## src/rtl/loader_pkg.sv

```systemverilog
`default_nettype none
// ============================================================================
//  Module   : loader_pkg
//  Purpose  : Shared definitions for the program loader: the state-register
//             width and the LEN/LOAD/CSUM/RUN/ERR state encodings.
//  Ports    : none (package)
//  Revision : 1.0 - initial release
// ============================================================================
package loader_pkg;

  localparam int STATE_W = 3;

  localparam logic [STATE_W-1:0] LEN  = 3'd0;  // waiting for the length byte
  localparam logic [STATE_W-1:0] LOAD = 3'd1;  // writing data bytes to memory
  localparam logic [STATE_W-1:0] CSUM = 3'd2;  // waiting for the checksum byte
  localparam logic [STATE_W-1:0] RUN  = 3'd3;  // processor owns the memory bus
  localparam logic [STATE_W-1:0] ERR  = 3'd4;  // checksum mismatch, held

endpackage : loader_pkg
`default_nettype wire

```

## src/rtl/prog_loader.sv

```systemverilog
`default_nettype none
// ============================================================================
//  Module   : prog_loader
//  Purpose  : Boot loader. It accepts a byte stream (length N, then N data
//             bytes, then optionally a checksum byte) and writes the data
//             bytes to memory at addresses 0..N-1 while holding the processor
//             in reset. It then releases the processor and hands it the memory
//             bus. A length of 0 means 2^WIDTH bytes.
//  Config   : `define LOADER_CHECKSUM_EN adds a trailing checksum byte. It is
//             the modulo-2^WIDTH sum of the data bytes. A mismatch parks the
//             loader in ERR.
//  Ports    : clk, rst                    - clock, synchronous active-high reset
//             in_valid, in_data, in_ready - loader byte stream (valid/ready)
//             cpu_memread, cpu_memwrite,
//             cpu_adr, cpu_writedata      - processor memory request
//             mem_read, mem_we,
//             mem_adr, mem_wdata          - memory port
//             cpu_rst                     - processor reset (high until RUN)
//             done, err                   - load complete / load failed
//  Revision : 1.0 - initial release
// ============================================================================
module prog_loader #(
  parameter int WIDTH = 8
) (
  input  logic             clk,
  input  logic             rst,
  input  logic             in_valid,
  input  logic [WIDTH-1:0] in_data,
  output logic             in_ready,
  input  logic             cpu_memread,
  input  logic             cpu_memwrite,
  input  logic [WIDTH-1:0] cpu_adr,
  input  logic [WIDTH-1:0] cpu_writedata,
  output logic             mem_read,
  output logic             mem_we,
  output logic [WIDTH-1:0] mem_adr,
  output logic [WIDTH-1:0] mem_wdata,
  output logic             cpu_rst,
  output logic             done,
  output logic             err
);
  import loader_pkg::*;

  localparam logic [WIDTH-1:0] c_one = WIDTH'(1);

  logic [STATE_W-1:0] r_state;
  logic [WIDTH-1:0]   r_len;
  logic [WIDTH-1:0]   r_count;
  logic               w_accept;
  logic               w_last;
`ifdef LOADER_CHECKSUM_EN
  logic [WIDTH-1:0]   r_csum;
`endif

  assign in_ready = (r_state == LEN) || (r_state == LOAD) || (r_state == CSUM);

  // Reset overrides a byte presented on the same edge. Nothing is accepted
  // and nothing is written.
  assign w_accept = in_valid & in_ready & ~rst;

  // The final byte is the one at index N-1. N=0 wraps to all-ones, so it
  // selects the 2^WIDTH-byte transfer without a separate case.
  assign w_last = (r_count == (r_len - c_one));

  always_ff @(posedge clk) begin
    if (rst) begin
      r_state <= LEN;
      r_len   <= '0;
      r_count <= '0;
`ifdef LOADER_CHECKSUM_EN
      r_csum  <= '0;
`endif
    end else begin
      case (r_state)
        LEN: begin
          if (w_accept) begin
            r_len   <= in_data;
            r_count <= '0;
`ifdef LOADER_CHECKSUM_EN
            r_csum  <= '0;
`endif
            r_state <= LOAD;
          end
        end
        LOAD: begin
          if (w_accept) begin
            r_count <= r_count + c_one;
`ifdef LOADER_CHECKSUM_EN
            r_csum  <= r_csum + in_data;
            if (w_last) r_state <= CSUM;
`else
            if (w_last) r_state <= RUN;
`endif
          end
        end
`ifdef LOADER_CHECKSUM_EN
        CSUM: begin
          if (w_accept) r_state <= (in_data == r_csum) ? RUN : ERR;
        end
`endif
        default: ;  // RUN and ERR are left only through rst
      endcase
    end
  end

  // Memory bus mux. The loader drives writes during LOAD. The processor drives
  // the bus with zero latency in RUN. Everything else is idle.
  always_comb begin
    mem_read  = 1'b0;
    mem_we    = 1'b0;
    mem_adr   = '0;
    mem_wdata = '0;
    if (r_state == LOAD) begin
      if (w_accept) begin
        mem_we    = 1'b1;
        mem_adr   = r_count;
        mem_wdata = in_data;
      end
    end else if ((r_state == RUN) && !rst) begin
      mem_read  = cpu_memread;
      mem_we    = cpu_memwrite;
      mem_adr   = cpu_adr;
      mem_wdata = cpu_writedata;
    end
  end

  // Decoded from the state register only, so there is no combinational path
  // from any input.
  assign cpu_rst = (r_state != RUN);
  assign done    = (r_state == RUN);
`ifdef LOADER_CHECKSUM_EN
  assign err     = (r_state == ERR);
`else
  assign err     = 1'b0;
`endif

endmodule : prog_loader
`default_nettype wire

```

## config.mk

```make
export PLATFORM = asap7
export DESIGN_NAME = prog_loader
export DESIGN_NICKNAME = d
export VERILOG_FILES = /design/src/rtl/loader_pkg.sv /design/src/rtl/prog_loader.sv
export SDC_FILE = /design/constraint.sdc
export NUM_CORES = 1
export LEC_CHECK = 0
export BUFFER_PORTS_ARGS = -buffer_cell BUFx2_ASAP7_75t_R
export CAP_MARGIN = 20
export CORE_MARGIN = 0.75
export CORE_UTILIZATION = 35
export CORNER = WC
export CTS_CLUSTER_DIAMETER = 40
export DETAILED_ROUTE_END_ITERATION = 12
export PLACE_DENSITY_LB_ADDON = 0.12
export SKIP_CTS_REPAIR_TIMING = 1
export SLEW_MARGIN = 20
export SYNTH_ARGS = -nofsm -noshare
export SYNTH_HDL_FRONTEND = slang
export SYNTH_SLANG_ARGS = --single-unit
export TNS_END_PERCENT = 50
```

## constraint.sdc

```tcl
# times in ps, capacitances in fF
create_clock -name clk -period 550 [get_ports clk]
set_clock_uncertainty 10 [all_clocks]
set_input_delay 27.5 -clock clk [delete_from_list [all_inputs] [get_ports clk]]
set_output_delay 27.5 -clock clk [all_outputs]
set_load 2 [all_outputs]
```

==> results of run 1 <==
[cell families (layout without fill, tap and decap cells)]
group,count (synthesis),after routing
and+or+nand+nor,44,44
other,1,1
buffers and inverters,49,78
DFF,18,18
AOI/OAI and AO/OA,34,34
xor gates and xnor gates,12,12
[state kept, by name (all words and copies together) (netlist names)]
signal / flops
r_len: 8
r_state: 2
r_count: 8
[worst max-delay path by stage]
stage	from	to	slack, ps	cells after the start
final	r_state[1]	mem_wdata[2]	83	4
after global routing	r_state[1]	mem_wdata[2]	65	4
after CTS	r_state[1]	mem_wdata[0]	86	4
after detailed placement	r_count[2]	r_count[7]	136	5
after global placement	r_count[2]	r_count[7]	140	5
after floorplan	r_count[2]	r_count[7]	154	6
[power groups by stage]
| stage | Clock (mW) | Combinational [mW] | Sequential, mW |
|---|---|---|---|
| 3_5_place_dp | 0 | 0.0163 | 0.0349 |
| 6_report | 0.0167 | 0.0171 | 0.0336 |
| 2_1_floorplan | 0 | 0.0135 | 0.0347 |
| 5_1_grt | 0.0178 | 0.0180 | 0.0337 |
| 4_1_cts | 0.0169 | 0.0163 | 0.0336 |
| 3_3_place_gp | 0 | 0.0162 | 0.0349 |
[worst reg2reg max path: stages, from the launching register on]
cell and delay (ps):
DFFHQNx1 120, OR3x1 62, OR4x1 81, OR4x1 76, XNOR2x1 24, AND2x4 31
[metrics by stage]
step	utilization [%]	hold slack [ps]	cell area [sq um]	std cells	worst slack [ps]
after CTS	42.4	-6.79	21.5	231	85.9
final	43.5	19.7	22.1	239	83.2
after floorplan	-	56.7	18.5	158	154
after detailed placement	41.7	75.9	21.2	227	136
after global routing	43.5	16.9	22.1	239	64.7
after global placement	41.7	75.9	21.2	227	140
[Yosys cell counts]
cell type	number
OR4x1	3
NAND2x1	14
AND2x4	1
NOR2x1	2
INVx1	13
NOR3x1	1
DFFHQNx1	18
OR2x2	2
TIELOx1	1
OA21x2	1
BUFx6f	1
OA211x2	10
AND4x1	3
OR3x1	4
BUFx2	34
AO32x1	18
AO21x1	2
OAI21x1	1
XOR2x2	6
AND2x2	4
AOI21x1	1
AO22x1	1
BUFx3	1
AND3x2	2
AND3x1	8
XNOR2x2	5
XNOR2x1	1
[metal layers]
layer	global-route usage [%]	part of all wire (%)	vias to the layer above
M2	13.0	38	782
M4	1.88	4.1	48
M3	12.0	48	78
M6	0	0	0
M5	3.21	8.9	0
M1	-	-	586
M7	0	0	-
[layout make-up]
| type | instances | area (sq um) | area share, % |
|---|---|---|---|
| inverter | 13 | 0.569 | 2.57 |
| tie | 1 | 0.0437 | 0.198 |
| timing repair buffer | 61 | 4.45 | 20.1 |
| sequential | 18 | 5.25 | 23.7 |
| multi-input combinational | 90 | 9.94 | 45.0 |
| clock buffer | 4 | 0.335 | 1.52 |
| tap | 52 | 1.52 | 6.86 |
==> impl_metrics.ini, run 1 <==
[outcome]
status = completed

[job]
cap_viol_max_count = 0

[synth]
synth-xor-area-share_pct = 10.5
ys_seq_area_share_pct = 28.3
synth_area_leaders = DFFHQNx1 (28%), BUFx2 (13%), AO32x1 (11%)
synthCells = 158
syn_nets = 187
yosysTopAreaCell = DFFHQNx1
syn_area_sq_um = 18.5
synth_comb_area_leader = simple AND/OR/NAND/NOR gates
synth_compound_area_share_pct = 21.1
synth-simple-area-share_pct = 22.1
yosys.area.top_type_share_pct = 28.3
ys_types = 27
synth_warnings = 1
synth.avg_cell_area_sq_um = 0.117
synth_fa_ha_area_share_pct = 0
ys_seq_elements = 18

[power]
switchingPower_uw = 18.2
p_sw_share_pct = 27.0
combPwrFrac_pct = 25.4
p_leak_nw = 281
p_total_uw = 67.4
pwr-share-clk_pct = 24.8
peakVddDrop_mv = 0.825
internal-power_uw = 48.9
power_density_nw_per_um2 = 3050
p_seq_share_pct = 49.9

[placement]
finalWeightedCongestion = 0.520
dp_hpwl_um = 308
portBuffers = 49

[sta]
drv_slew = 0
worst_pin_slew_ps = 154
finalCritPeriodShare_pct = 84.9
fmax_mhz = 2140
hold_violations = 0
setup_tns_ps = 0
max_slew_margin_pct = 51.9
setup-violations-final = 0
rsz0062_at_grt = no
fin_crit_ps = 467

[finish]
area_growth_syn_to_layout_pct = 19.4
final_common_cell = BUFx2
n_antenna_cell = 0
final_cell_mix = BUFx2 (64), AO32x1 (18), DFFHQNx1 (18)
num-fill-cells = 267
nets = 217
drive_above_1_share_pct = 51.3

[routing]
drt-m2-wl_um = 151
viasPerCell = 6.25
detail_route.drc_violations = 0
m3WireLength_um = 190
wl_um = 393
vias = 1494
wl_per_cell_um = 1.64
drt_iter0_markers = 18
dr_wl_m4_um = 16
dr.pass1.iters = 2
antenna_left = 0

[cts]
clock_path_buffers = 2
htree_levels = 1
cts_tree = done
clk_pin_slew_ps = 51
cts_root_buf = BUFx2
clk_latency_ps = 67
cts_sinks = 18
cts_made_buffers = 3

[floorplanning]
die_w_um = 8.77
die_y_um = 8.77
core-area_sq_um = 50.8
initial_core_util_pct = 36.5
ios = 51
dieArea_sq_um = 77.0
rows = 26

[worst_setup_path]
required_ps = 513
cpMaxStageDelayCell = AND3x1
ff2ff_path_depth = 5
setup.worst_path.class = register to output port
max_stage_delay_ps = 109
path_buf_inv = 2
critical_path.top_delay_family = simple AND/OR/NAND/NOR gates
r2r_end = r_count[7]
r2r_start = r_count[2]
r2r_setup_slack_ps = 129
crit_path_max_fanout = 15
worstPathArrival_ps = 429
crit_path_end_kind = output port
crit_top_cell = BUFx2
critPathLaunchType = register
crit_chain = AND3x1 -> BUFx2 -> AO32x1 -> BUFx2

[hold_path]
hold-path-cell-count = 4
hp-class = primary input to register
holdCritStartpoint = rst
hold_path_end = r_count[3]

[global_routing]
track_usage_pct = 6.17
overflow = 0
grt_pass1_wl_um = 607
grt_max_degree = 19
grt_pass1_vias = 1434
Power figures use the tool's default switching activity.
==> run 2: changes to the inputs <==
--- a/config.mk
+++ b/config.mk
@@ -5,6 +5,7 @@
 export SDC_FILE = /design/constraint.sdc
 export NUM_CORES = 1
 export LEC_CHECK = 0
+export ABC_AREA = 1
 export BUFFER_PORTS_ARGS = -buffer_cell BUFx2_ASAP7_75t_R
 export CAP_MARGIN = 20
 export CORE_MARGIN = 0.75
==> constraint.sdc (replaced) <==
# times in ps, capacitances in fF
create_clock -name clk -period 418 [get_ports clk]
set_clock_uncertainty 10 [all_clocks]
set_input_delay 20.9 -clock clk [delete_from_list [all_inputs] [get_ports clk]]
set_output_delay 20.9 -clock clk [all_outputs]
set_load 2 [all_outputs]
==> run 2 against run 1 <==
- sequential share of layout area shrank 5.8 points
- combinational power grew 120%
- clock power grew 37%
- die area grew 27%
- flip-flop and latch count is the same
- first-iteration DRC count grew 130%
- synthesized area grew 33%
- routed wire length grew 24%
- total power grew 54%
- global-route usage is essentially flat
- sequential power grew 30%
- critical endpoint is now mem_wdata[4]
==> impl_metrics.ini, run 2 <==
[power]
p_leak_nw = 364
power_density_nw_per_um2 = 3560
peakVddDrop_mv = 1.12

[finish]
num-fill-cells = 387
final_cell_mix = BUFx2 (78), INVx1 (24), DFFHQNx1 (18)
area_growth_syn_to_layout_pct = 18.8
ff_latch_area_sq_um = 5.25
final_common_cell = BUFx2
drive_above_1_share_pct = 49.6
reg_top3 = r_count: 8 flops, r_len: 8 flops, r_state: 2 flops
multi_input_area_sq_um = 14.6
n_antenna_cell = 0
nets = 284
finalNonFillerCells = 314

[sta]
setup-violations-final = 0
worst_pin_slew_ps = 163
drv_slew = 0
setup_tns_ps = 0
fin_crit_ps = 398
finalCritPeriodShare_pct = 95.3
whs_ps = 10.8
max_slew_margin_pct = 49.2
rsz0062_at_grt = no
fmax_mhz = 2510
hold_violations = 0
fin_ws_ps = 19.5

[routing]
dr.pass1.iters = 4
drt_iter0_markers = 41
vias = 1823
wl_um = 488
drt-m2-wl_um = 193
viasPerCell = 5.81
wl_per_cell_um = 1.55
dr_wl_m4_um = 29
m3WireLength_um = 236
detail_route.drc_violations = 0
antenna_left = 0

[hold_path]
hp-class = primary input to register
hold-path-cell-count = 3
holdCritStartpoint = in_data[1]
hold_path_end = r_len[1]

[floorplanning]
die_w_um = 9.88
initial_core_util_pct = 36.3
die_y_um = 9.88
rows = 30
dieArea_sq_um = 97.6
core-area_sq_um = 67.8
ios = 51

[synth]
synth_most_common_cell = INVx1
ys_types = 32
syn_nets = 233
yosysTopAreaCell = DFFHQNx1
synth_area_leaders = DFFHQNx1 (21%), AO32x1 (7.6%), BUFx2 (6.8%)
synth_warnings = 1
ys_seq_elements = 18
syn_area_sq_um = 24.6
synth_ff_type = DFFHQNx1
yosys.area.top_type_share_pct = 21.4
synth.avg_cell_area_sq_um = 0.121
ys_seq_area_share_pct = 21.4
synthCells = 204
synth_common_cells = INVx1 (24), BUFx2 (23), DFFHQNx1 (18), AO32x1 (16)
async_reset_ff_share_pct = 0

[placement]
pre_cts_ws_ps = 31.2
portBuffers = 49
place_inst = 289
finalWeightedCongestion = 0.553
dp_hpwl_um = 394

[cts]
cts_tree = done
htree_levels = 1
cts_made_buffers = 3
clk_pin_slew_ps = 54
clk_latency_ps = 69
clock_path_buffers = 2
cts_sinks = 18
cts_root_buf = BUFx2

[global_routing]
grt_pass1_vias = 1778
grt_max_degree = 18
overflow = 0
track_usage_pct = 6.15
grt_pass1_wl_um = 776

[worst_setup_path]
r2r_setup_slack_ps = 24
setup.worst_path.class = register to output port
ff2ff_path_depth = 7
r2r_end = r_count[1]
r2r_start = r_state[1]
crit_path_max_fanout = 16
crit_path_end_kind = output port
critPathLaunchType = register
required_ps = 387
worstPathArrival_ps = 368

[job]
cap_viol_max_count = 0

[outcome]
status = completed
-- run 2: cell type report --
class	count	area share, %
multi-input combinational	124	49.9
timing repair buffer	78	19.8
sequential	18	18.0
tap	60	5.99
inverter	29	4.99
clock buffer	4	1.15
tie	1	0.150
-- run 2: stage by stage --
| step | cell area [sq um] | util, % | total power [mW] |
|---|---|---|---|
| 6_report | 29.2 | 43.1 | 0.104 |
| 5_1_grt | 29.2 | 43.1 | 0.108 |
| 4_1_cts | 27.6 | 40.7 | 0.102 |
| 3_5_place_dp | 27.3 | 40.2 | 0.0801 |
| 3_3_place_gp | 27.3 | 40.2 | 0.0802 |
| 2_1_floorplan | 24.6 | - | 0.0770 |
-- run 2: cells by family (layout without fill, tap and decap cells) --
group,after synthesis,in the layout,share of synthesized area (%)
other,1,1,0.178
AO/OA/AOI/OAI,56,56,25.6
XOR/XNOR,4,4,2.67
flip-flops,18,18,21.4
AND/OR/NAND/NOR,64,64,30.8
buffers and inverters,61,111,19.4
-- run 2: how the worst max path moves through the flow --
stage / depth (start not counted) / to / startpoint
4_1_cts: 4 / mem_wdata[1] / r_state[0]
5_1_grt: 3 / mem_wdata[0] / r_state[0]
3_3_place_gp: 9 / r_state[1] / r_len[2]
6_report: 3 / mem_wdata[4] / r_state[0]
2_1_floorplan: 9 / r_state[1] / r_len[2]
3_5_place_dp: 9 / r_state[1] / r_len[2]
-- run 2: report_power, final --
group / total, mW / internal [mW] / switching, mW
combinational: 0.0374 / 0.0169 / 0.0201
clock: 0.0229 / 0.00917 / 0.0138
sequential: 0.0436 / 0.0418 / 0.00172
-- run 2: worst max-delay path: stages, from the launching register on --
cell	delay, ps
DFFHQNx1	107
INVx1	91
AO32x1	65
BUFx2	34
-- run 2: routing by layer --
metal	track usage [%]	part of all wire, %	up-vias
M6	0	0	0
M2	13.7	40	922
M4	1.37	5.9	44
M5	2.55	5.7	0
M3	12.2	48	99
M7	0	0	-
M1	-	-	758
==> run 3: changes to the inputs <==
--- a/config.mk
+++ b/config.mk
@@ -14,6 +14,7 @@
 export CTS_CLUSTER_DIAMETER = 40
 export DETAILED_ROUTE_END_ITERATION = 12
 export PLACE_DENSITY_LB_ADDON = 0.12
+export SETUP_SLACK_MARGIN = 50.0
 export SKIP_CTS_REPAIR_TIMING = 1
 export SLEW_MARGIN = 20
 export SYNTH_ARGS = -nofsm -noshare
==> run 3 against run 2 <==
- total power rose by 3.0%
- clock power barely moved
- critical path depth up 1
- utilization increased by 2.1 points
- combinational power increased by 7.0%
- non-clock buffer count increased by 10
- first-iteration DRC count decreased by 15%
- die area unchanged
- via count up 6.3%
- worst setup slack better by 17 ps
- register-to-register slack gained 13 ps
- final cell count up 3.5%
==> impl_metrics.ini, run 3 (synthesis results as in run 2) <==
[outcome]
status = completed

[routing]
dr_wl_m4_um = 24
wl_um = 522
antenna_left = 0
viasPerCell = 5.96
drt_iter0_markers = 35
dr.pass1.iters = 4
detail_route.drc_violations = 0
routed.top_layer = M5
vias = 1938
drt-m2-wl_um = 211
m3WireLength_um = 261
wl_per_cell_um = 1.61

[finish]
reg_top3 = r_count: 8 flops, r_len: 8 flops, r_state: 2 flops
final_common_cell = BUFx2
stdcell_area_sq_um = 30.6
n_antenna_cell = 0
area_growth_syn_to_layout_pct = 24.5
final_cell_mix = BUFx2 (85), INVx1 (22), DFFHQNx1 (17)
nets = 295
drive_above_1_share_pct = 53.2

[placement]
finalWeightedCongestion = 0.553
portBuffers = 49
dp_hpwl_um = 394
postPlaceCellArea_sq_um = 27.3

[cts]
clk_pin_slew_ps = 55
clk_latency_ps = 69
htree_levels = 1
cts_tree = done
cts_made_buffers = 3
cts_sinks = 18
cts_root_buf = BUFx2
clock_path_buffers = 2

[floorplanning]
die_w_um = 9.88
core-area_sq_um = 67.8
rows = 30
die_y_um = 9.88
dieArea_sq_um = 97.6
initial_core_util_pct = 36.3
ios = 51

[sta]
max_slew_margin_pct = 69.0
drv_slew = 0
whs_ps = 10.6
fin_crit_ps = 382
fmax_mhz = 2620
finalCritPeriodShare_pct = 91.3
setup-violations-final = 0
worst_pin_slew_ps = 99.1
setup_tns_ps = 0
rsz0062_at_grt = yes
hold_violations = 0

[worst_setup_path]
ff2ff_path_depth = 7
r2r_start = r_state[1]
max_stage_delay_ps = 104
critPathLaunchType = register
setup.worst_path.class = register to output port
path_buf_inv = 2
critical_path.top_delay_family = flip-flops
cpMaxStageDelayCell = DFFHQNx1
crit_chain = AND3x4 -> BUFx6f -> AO32x1 -> BUFx2
crit_path_max_fanout = 10
required_ps = 387
r2r_end = r_count[5]
critical_path_depth = 4
worstPathArrival_ps = 351
crit_path_end_kind = output port
r2r_setup_slack_ps = 36

[global_routing]
grt_max_degree = 18
track_usage_pct = 6.15
grt_pass1_vias = 1778
grt_pass1_wl_um = 776
overflow = 0

[power]
power_density_nw_per_um2 = 3500
p_leak_nw = 397
peakVddDrop_mv = 1.16

[job]
cap_viol_max_count = 0

[hold_path]
hold-path-cell-count = 3
hp-class = primary input to register
holdCritStartpoint = in_data[1]
hold_path_end = r_len[1]
[run 3: cell types whose count changed in the layout (fill, tap and decap cells not counted)]
cell | previous run | this run
BUFx6f | 1 | 4
NAND3x2 | 1 | 2
AND2x4 | 4 | 5
INVx1 | 24 | 22
BUFx2 | 78 | 85
AND3x4 | 2 | 3
INVx3 | 0 | 2
DFFHQNx1 | 18 | 17
DFFHQNx2 | 0 | 1
AND3x2 | 1 | 0
NAND3x1 | 8 | 7
[run 3: power breakdown]
| group | switching [mW] | internal (mW) |
|---|---|---|
| registers | 0.00195 | 0.0419 |
| logic | 0.0210 | 0.0187 |
| clock network | 0.0139 | 0.00917 |
[run 3: worst max path at each step]
stage / start / end / slack (ps)
2_1_floorplan: r_len[2] / r_state[1] / 50
3_3_place_gp: r_len[2] / r_state[1] / 34
3_5_place_dp: r_len[2] / r_state[1] / 31
4_1_cts: r_state[0] / mem_wdata[1] / -9
5_1_grt: r_state[0] / mem_adr[0] / 25
6_report: r_state[1] / mem_wdata[4] / 36
[run 3: tightest hold or removal path, cell delays in order]
cell	delay [ps]
BUFx2	23
BUFx2	28
OA211x2	46
[run 3: metrics by stage]
step                util (%)  std cells  power, mW  worst slack (ps)
floorplan                  -        204     0.0770              50.4
global placement        40.2        289     0.0802              34.3
detailed placement      40.2        289     0.0801              31.2
CTS                     40.7        293      0.102             -8.69
global route            45.1        325      0.111              25.0
finish                  45.1        325      0.107              36.2
[run 3: layer usage]
layer / track usage, % / up-vias
M7: 0 / -
M6: 0 / 0
M5: 2.55 / 0
M4: 1.37 / 43
M3: 12.2 / 85
M2: 13.7 / 1030
M1: - / 780
[run 3: cell type report]
| class | instances | area, sq um |
|---|---|---|
| Timing Repair Buffer | 88 | 6.74 |
| Inverter | 29 | 1.52 |
| Clock buffer | 4 | 0.335 |
| Sequential cell | 18 | 5.26 |
| Fill cell | 385 | 37.2 |
| Multi-Input combinational cell | 125 | 15.0 |
| Tie cell | 1 | 0.0437 |
| Tap cell | 60 | 1.75 |
